===== src/rtl/miriscv_lsu_split.sv =====
// miriscv_lsu_split: load/store unit with wait states, bus errors and optional misaligned split (LSU_MISALIGN_SPLIT_EN)
module miriscv_lsu_split #(
    parameter int ADDR_W = 32,
    parameter int DATA_W = 32
) (
    input  logic                clk_i,
    input  logic                arst_i,
    input  logic                lsu_req_i,
    input  logic                lsu_we_i,
    input  logic [2:0]          lsu_size_i,
    input  logic [ADDR_W-1:0]   lsu_addr_i,
    input  logic [DATA_W-1:0]   lsu_data_i,
    output logic                lsu_stall_req_o,
    output logic [DATA_W-1:0]   lsu_data_o,
    output logic                lsu_err_o,
    output logic                lsu_misalign_o,
    output logic                data_req_o,
    input  logic                data_gnt_i,
    input  logic                data_rvalid_i,
    input  logic                data_err_i,
    input  logic [DATA_W-1:0]   data_rdata_i,
    output logic                data_we_o,
    output logic [DATA_W/8-1:0] data_be_o,
    output logic [ADDR_W-1:0]   data_addr_o,
    output logic [DATA_W-1:0]   data_wdata_o
);
    localparam int NB  = DATA_W / 8;
    localparam int OFF = $clog2(NB);
    localparam int LW  = $clog2(DATA_W);
`ifdef LSU_MISALIGN_SPLIT_EN
    localparam bit SPLIT = 1'b1;
    localparam int MW    = 2 * NB;
`else
    localparam bit SPLIT = 1'b0;
    localparam int MW    = NB;
`endif
    typedef enum logic [2:0] {
        IDLE,
        ADDR1,
        RESP1,
`ifdef LSU_MISALIGN_SPLIT_EN
        ADDR2,
        RESP2,
`endif
        DONE
    } state_t;
    state_t            state, next;
    logic [OFF-1:0]    off_in, off_q;
    logic [3:0]        bytes, bytes_q;
    logic [4:0]        span;
    logic              illegal, misalign, fin, uns_q, we_q, err_q;
    logic [MW-1:0]     one_w, bm_w;
    logic [ADDR_W-1:0] addr_al, addr_q;
    logic [DATA_W-1:0] wdata_rot, wdata_q, res_q, res_d, low_r, ext_mask;
    logic [NB-1:0]     be1_q;
    logic [6:0]        nbits;
    logic [LW-1:0]     sbit;
`ifdef LSU_MISALIGN_SPLIT_EN
    logic [NB-1:0]       be2_q;
    logic                split_q;
    logic [DATA_W-1:0]   lo_buf;
    logic [2*DATA_W-1:0] wide_r;
    assign wide_r         = split_q ? {data_rdata_i, lo_buf} : {{DATA_W{1'b0}}, data_rdata_i};
    assign lsu_misalign_o = 1'b0;
`else
    logic                mis_q;
    logic [DATA_W-1:0]   wide_r;
    assign wide_r         = data_rdata_i;
    assign lsu_misalign_o = state == DONE && mis_q;
`endif
    assign off_in    = lsu_addr_i[OFF-1:0];
    assign bytes     = 4'd1 << lsu_size_i[1:0];
    assign illegal   = lsu_size_i == 3'b111 || (DATA_W == 32 && (lsu_size_i == 3'b011 || lsu_size_i == 3'b110));
    assign span      = 5'(off_in) + 5'(bytes);
    assign misalign  = span > 5'(NB);
    assign one_w     = MW'(1);
    assign bm_w      = ((one_w << bytes) - one_w) << off_in;
    assign addr_al   = {lsu_addr_i[ADDR_W-1:OFF], {OFF{1'b0}}};
    assign wdata_rot = DATA_W'({lsu_data_i, lsu_data_i} >> (DATA_W - 32'({off_in, 3'b000})));
    assign low_r     = DATA_W'(wide_r >> {off_q, 3'b000});
    assign nbits     = {bytes_q, 3'b000};
    assign ext_mask  = ~({DATA_W{1'b1}} << nbits);
    assign sbit      = LW'(nbits - 7'd1);
    assign res_d     = we_q ? '0 : (low_r & ext_mask) | ((!uns_q && low_r[sbit]) ? ~ext_mask : '0);
    assign lsu_stall_req_o = lsu_req_i && state != DONE;
    assign lsu_data_o      = state == DONE ? res_q : '0;
    assign lsu_err_o       = state == DONE && err_q;
    // next state and bus drive: live request in IDLE, latched beat afterwards
    always_comb begin
        next         = state;
        fin          = 1'b0;
        data_req_o   = 1'b0;
        data_we_o    = 1'b0;
        data_be_o    = '0;
        data_addr_o  = '0;
        data_wdata_o = '0;
        case (state)
            IDLE: if (lsu_req_i) begin
                if (illegal || (misalign && !SPLIT)) next = DONE;
                else begin
                    data_req_o   = 1'b1;
                    data_we_o    = lsu_we_i;
                    data_be_o    = bm_w[NB-1:0];
                    data_addr_o  = addr_al;
                    data_wdata_o = wdata_rot;
                    next         = data_gnt_i ? RESP1 : ADDR1;
                end
            end
            ADDR1: begin
                data_req_o   = 1'b1;
                data_we_o    = we_q;
                data_be_o    = be1_q;
                data_addr_o  = addr_q;
                data_wdata_o = wdata_q;
                next         = data_gnt_i ? RESP1 : ADDR1;
            end
            RESP1: if (data_rvalid_i) begin
`ifdef LSU_MISALIGN_SPLIT_EN
                fin  = data_err_i || !split_q;
                next = fin ? DONE : ADDR2;
`else
                fin  = 1'b1;
                next = DONE;
`endif
            end
`ifdef LSU_MISALIGN_SPLIT_EN
            ADDR2: begin
                data_req_o   = 1'b1;
                data_we_o    = we_q;
                data_be_o    = be2_q;
                data_addr_o  = addr_q + ADDR_W'(NB);
                data_wdata_o = wdata_q;
                next         = data_gnt_i ? RESP2 : ADDR2;
            end
            RESP2: if (data_rvalid_i) begin
                fin  = 1'b1;
                next = DONE;
            end
`endif
            default: next = IDLE;
        endcase
    end
    // state register, request capture in IDLE, result capture on the final response
    always_ff @(posedge clk_i or posedge arst_i) begin
        if (arst_i) begin
            state   <= IDLE;
            addr_q  <= '0;
            be1_q   <= '0;
            wdata_q <= '0;
            we_q    <= 1'b0;
            uns_q   <= 1'b0;
            bytes_q <= '0;
            off_q   <= '0;
            res_q   <= '0;
            err_q   <= 1'b0;
`ifdef LSU_MISALIGN_SPLIT_EN
            be2_q   <= '0;
            split_q <= 1'b0;
            lo_buf  <= '0;
`else
            mis_q   <= 1'b0;
`endif
        end else begin
            state <= next;
            if (state == IDLE && lsu_req_i) begin
                addr_q  <= addr_al;
                be1_q   <= bm_w[NB-1:0];
                wdata_q <= wdata_rot;
                we_q    <= lsu_we_i;
                uns_q   <= lsu_size_i[2];
                bytes_q <= bytes;
                off_q   <= off_in;
                res_q   <= '0;
                err_q   <= illegal;
`ifdef LSU_MISALIGN_SPLIT_EN
                be2_q   <= bm_w[MW-1:NB];
                split_q <= misalign;
`else
                mis_q   <= misalign && !illegal;
`endif
            end
`ifdef LSU_MISALIGN_SPLIT_EN
            if (state == RESP1 && data_rvalid_i) lo_buf <= data_rdata_i;
`endif
            if (fin) begin
                res_q <= res_d;
                err_q <= data_err_i;
            end
        end
    end
endmodule


===== config.mk =====
export PLATFORM = asap7
export DESIGN_NAME = miriscv_lsu_split
export DESIGN_NICKNAME = d
export VERILOG_FILES = /design/src/rtl/miriscv_lsu_split.sv
export SDC_FILE = /design/constraint.sdc
export NUM_CORES = 1
export LEC_CHECK = 0
export BUFFER_PORTS_ARGS = -buffer_cell BUFx2_ASAP7_75t_R
export CORE_MARGIN = 1.5
export CORE_UTILIZATION = 40
export CORNER = TC
export CTS_CLUSTER_SIZE = 24
export DETAILED_ROUTE_END_ITERATION = 7
export PLACE_DENSITY = 0.72
export SLEW_MARGIN = 15
export SYNTH_ARGS = -nofsm -noshare
export SYNTH_HDL_FRONTEND = slang
export SYNTH_SLANG_ARGS = --single-unit

===== constraint.sdc =====
# times in ps, capacitances in fF
create_clock -name clk_i -period 1090 [get_ports clk_i]
set_input_delay 218 -clock clk_i [delete_from_list [all_inputs] [get_ports clk_i]]
set_output_delay 218 -clock clk_i [all_outputs]
set_load 3 [all_outputs]

==> results <==
- For this block, wires on M2 add up to 1030 um.
- The power per standard cell area is 4820 nW/um2.
- The run finished with clean final reports.
- Overall power consumption after layout is estimated at 630 uW.
- The cell count of the worst reg-to-reg path is 6.
- The number of antenna diodes is 0.
- The average size of a mapped cell is 0.131 um2.
- DFFASRHQNx1_ASAP7_75t_R takes more of the synthesized area than any other cell.
- The overall die height is 19.6 um.
- The final routed wire length divided by cell count is 2.31 um.
- The post-detailed-route via-to-cell ratio is 7.42.
- Headroom to the max-slew limit came out at 23.5%.
- The maximum cell stage delay along the critical path is 101 ps.
- In the layout the commonest cells are BUFx2_ASAP7_75t_R (208), DFFASRHQNx1_ASAP7_75t_R (110), TIEHIx1_ASAP7_75t_R (110), NAND2x1_ASAP7_75t_R (106), INVx1_ASAP7_75t_R (96).
- By area the synthesized netlist is led by DFFASRHQNx1_ASAP7_75t_R (38%), NAND2x1_ASAP7_75t_R (8.5%), OA211x2_ASAP7_75t_R (8.0%).
- The global-route wire length before repair is 4330 um.
- The count of standard-cell rows is 60.
- The total count of hold-check failures in the final report is 0.
- The maximum fanout along the worst path is 39.
- Traced cell by cell, the critical path runs through BUFx2, INVx1, OA211x2, OR3x1, OAI22x1, BUFx2.
- The startpoint type of the worst setup path is an input port.
- The worst reg-to-reg setup slack is 536 ps.
- The die covers 383 um2.
- The count of final max-slew check failures is 0.
- The final critical-path required period is 779 ps.
- The leakage dissipation is 94.9 nW.
- In the finished design, the share of the clock period the worst path needs comes to 71.5%.
- Setup repair after global routing left no endpoint under its margin.
- Once detail routing completed, the nets flagged for antenna violations numbered 0.
- For this run, the number of Yosys warnings is 1.
- For the worst setup path, the data arrival time is 561 ps.
- The most common cell after layout, fill and taps aside is BUFx2_ASAP7_75t_R.
- The total setup buffers inserted after CTS is 0.
- Global routing finished with a remaining overflow of 0.
- The number of nets at the end of the flow is 1,206.
- For this configuration, the core starts out at a cell density of 41.0%.
- Counting stages on the worst path, the most repeated cell is BUFx2_ASAP7_75t_R.
- The worst setup path is of the input port to primary output kind.
- The H-tree depth reported by CTS is 3.
- The largest net degree at the start of global routing is 77.
- The terminus of the critical flop-to-flop path is res_q[22].
- Measured along the x axis, the die boundary spans 19.6 um.
- At the end of routability-driven placement, the weighted congestion stood at 0.553.
- The number of hold buffers added after cts is 0.
- In this run the critical register-to-register path is launched from state[1].
- The later pin in the worst-skew pair is clocked with a latency of 69 ps.
- Across every metal layer, demand over resource in global routing totals 8.64%.
- The fraction of post-synthesis cell area in the top cell type by area is 38.0%.
- The clock-pin slew of the registers on the worst-case setup and hold paths is 32 ps.
- The number of global-route vias before repair was 7,949.
- The number of design-rule violations left by the first detailed-router iteration is 246.
- After synthesis, flip-flops and latches occupy 38.0% of the total area.
- The post-route worst hold slack is 58.3 ps.
- The HPWL after detailed placement is 2080 um.
- The origin of the worst min-delay path is be1_q[0].
- The final layout contains routed wiring with a total length of 2830 um.
- The worst supply voltage drop on vdd is 2.05 mV.
- For the pin with the worst max-slew slack, the measured transition is 245 ps.
- The total clock buffers created by CTS is 9.
- The worst setup path is captured at a primary output.
- In the detailed route, the total length drawn on M3 is 1290 um.
- The cell count after synthesis is 835.
- The routed layout has 9,093 vias.
- TritonCTS built the clock tree.
- Counting every sink on the clock net gives 110.
- The setup-violating endpoint count in the final report is 0.
- In this run the deepest clock path goes through 2 buffers.
- The clock tree root driver cell is BUFx4_ASAP7_75t_R.
- The boundary pin count is 211.
- Before antenna repair, the detailed router went through 4 iterations.
- For this run, the top clock speed supported by timing is 1.28 GHz.
- The path class of the tightest hold or removal check is flip-flop to flip-flop.
- For hold timing, the worst endpoint is be1_q[0].
- The number of DRC violations after detailed routing is 0.
- The final sum of negative setup slack is 0 ps.
- STA puts the critical path data required time at 872 ps.
- Counting instances, the worst hold path has a depth of 1.
- The placeable core region is 268 um2.
- The final cell utilization of the core is 48.8%.
- Input and output buffers added on the ports amount to 208.
- The cell area after technology mapping is 110 um2.
- The clock skew is 4.66 ps.
- The count of instances resized after the clock tree is built is 0.
- After filler insertion, the fill cell instance count of the layout stands at 1,458.
- The max-cap check violation count is 0.
- After detailed routing, the M4 layer carries 381 um of wire.
- The netlist uses 31 different library cells.
- The flip-flop and latch count after synthesis is 110.
- Of the cells placed in the final design, the portion with a size suffix greater than 1 is 41.2%.
- The area growth from synthesis to layout is 19.1%.
- The cell type of the slowest stage on the worst timing path is INVx1_ASAP7_75t_R.
==> worst max path at each step <==
stage	startpoint	end	slack [ps]
detailed placement	lsu_addr_i[0]	data_wdata_o[0]	314
global route	lsu_addr_i[0]	data_wdata_o[0]	290
finish	lsu_addr_i[0]	data_wdata_o[1]	311
global placement	lsu_addr_i[0]	data_wdata_o[0]	316
floorplan	lsu_size_i[1]	data_be_o[0]	465
CTS	lsu_addr_i[0]	data_wdata_o[0]	316
==> cell usage after synthesis <==
cell / n
DFFASRHQNx1_ASAP7_75t_R: 110
NAND2x1_ASAP7_75t_R: 106
INVx1_ASAP7_75t_R: 97
OA21x2_ASAP7_75t_R: 76
OA211x2_ASAP7_75t_R: 75
BUFx2_ASAP7_75t_R: 65
OR3x1_ASAP7_75t_R: 46
NOR2x1_ASAP7_75t_R: 38
OR2x2_ASAP7_75t_R: 37
OAI21x1_ASAP7_75t_R: 36
OAI22x1_ASAP7_75t_R: 34
AO32x1_ASAP7_75t_R: 33
OA22x2_ASAP7_75t_R: 24
AO21x1_ASAP7_75t_R: 17
AND3x1_ASAP7_75t_R: 6
BUFx3_ASAP7_75t_R: 6
OR4x1_ASAP7_75t_R: 6
AND2x2_ASAP7_75t_R: 4
AO31x2_ASAP7_75t_R: 4
AND5x1_ASAP7_75t_R: 3
AOI21x1_ASAP7_75t_R: 2
AND4x1_ASAP7_75t_R: 1
AO221x1_ASAP7_75t_R: 1
AO22x1_ASAP7_75t_R: 1
BUFx6f_ASAP7_75t_R: 1
INVx3_ASAP7_75t_R: 1
NAND3x1_ASAP7_75t_R: 1
NOR3x1_ASAP7_75t_R: 1
OA33x2_ASAP7_75t_R: 1
TIEHIx1_ASAP7_75t_R: 1
TIELOx1_ASAP7_75t_R: 1
==> power by group <==
group / internal, mW / total (mW) / switching (mW) / leakage [nW]
clock: 0.0275 / 0.0706 / 0.0432 / 2.41
combinational: 0.145 / 0.331 / 0.186 / 73.9
sequential: 0.189 / 0.228 / 0.0394 / 18.6
total: 0.362 / 0.630 / 0.268 / 94.9
==> metrics by stage <==
stage               setup WS (ps)  instances  area [um2]
detailed placement            314       1209         129
finish                        311       1225         131
global route                  290       1225         131
floorplan                     465        945         115
global placement              316       1209         129
CTS                           316       1225         131
==> critical path: cells and delay by family <==
kind                   cells  cell delay (ps)
buffers and inverters      3              190
AO/OA/AOI/OAI              2              103
AND/OR/NAND/NOR            1               39
==> layout make-up <==
cell class	count	area, um2	area share, %
clock buffer	12	1.47	1.13
clock inverter	4	0.642	0.491
inverter	98	4.34	3.33
multi-input combinational	553	58.2	44.6
sequential	110	41.7	31.9
tap	120	3.50	2.68
tie	112	4.90	3.75
timing repair buffer	216	15.9	12.1
==> metal layers <==
metal | track usage, % | up-vias | part of all wire, %
M1 | - | 3344 | -
M2 | 20.6 | 4982 | 36
M3 | 16.3 | 656 | 46
M4 | 3.04 | 107 | 13
M5 | 2.60 | 2 | 4.4
M6 | 0 | 2 | 0
M7 | 0 | - | 0
==> cells by family after synthesis <==
group                  synth area share, %
other                               0.0797
and+or+nand+nor                       20.2
buffers and inverters                 8.86
DFF                                   38.0
AOI/OAI and AO/OA                     32.9
==> flip-flops by register name (all words and copies together), names as in the netlist <==
signal	cells
addr_q	30
be1_q	4
bytes_q	4
err_q	1
mis_q	1
off_q	2
res_q	32
state	2
uns_q	1
wdata_q	32
we_q	1
Note: power is estimated with default switching activity, not from simulation.
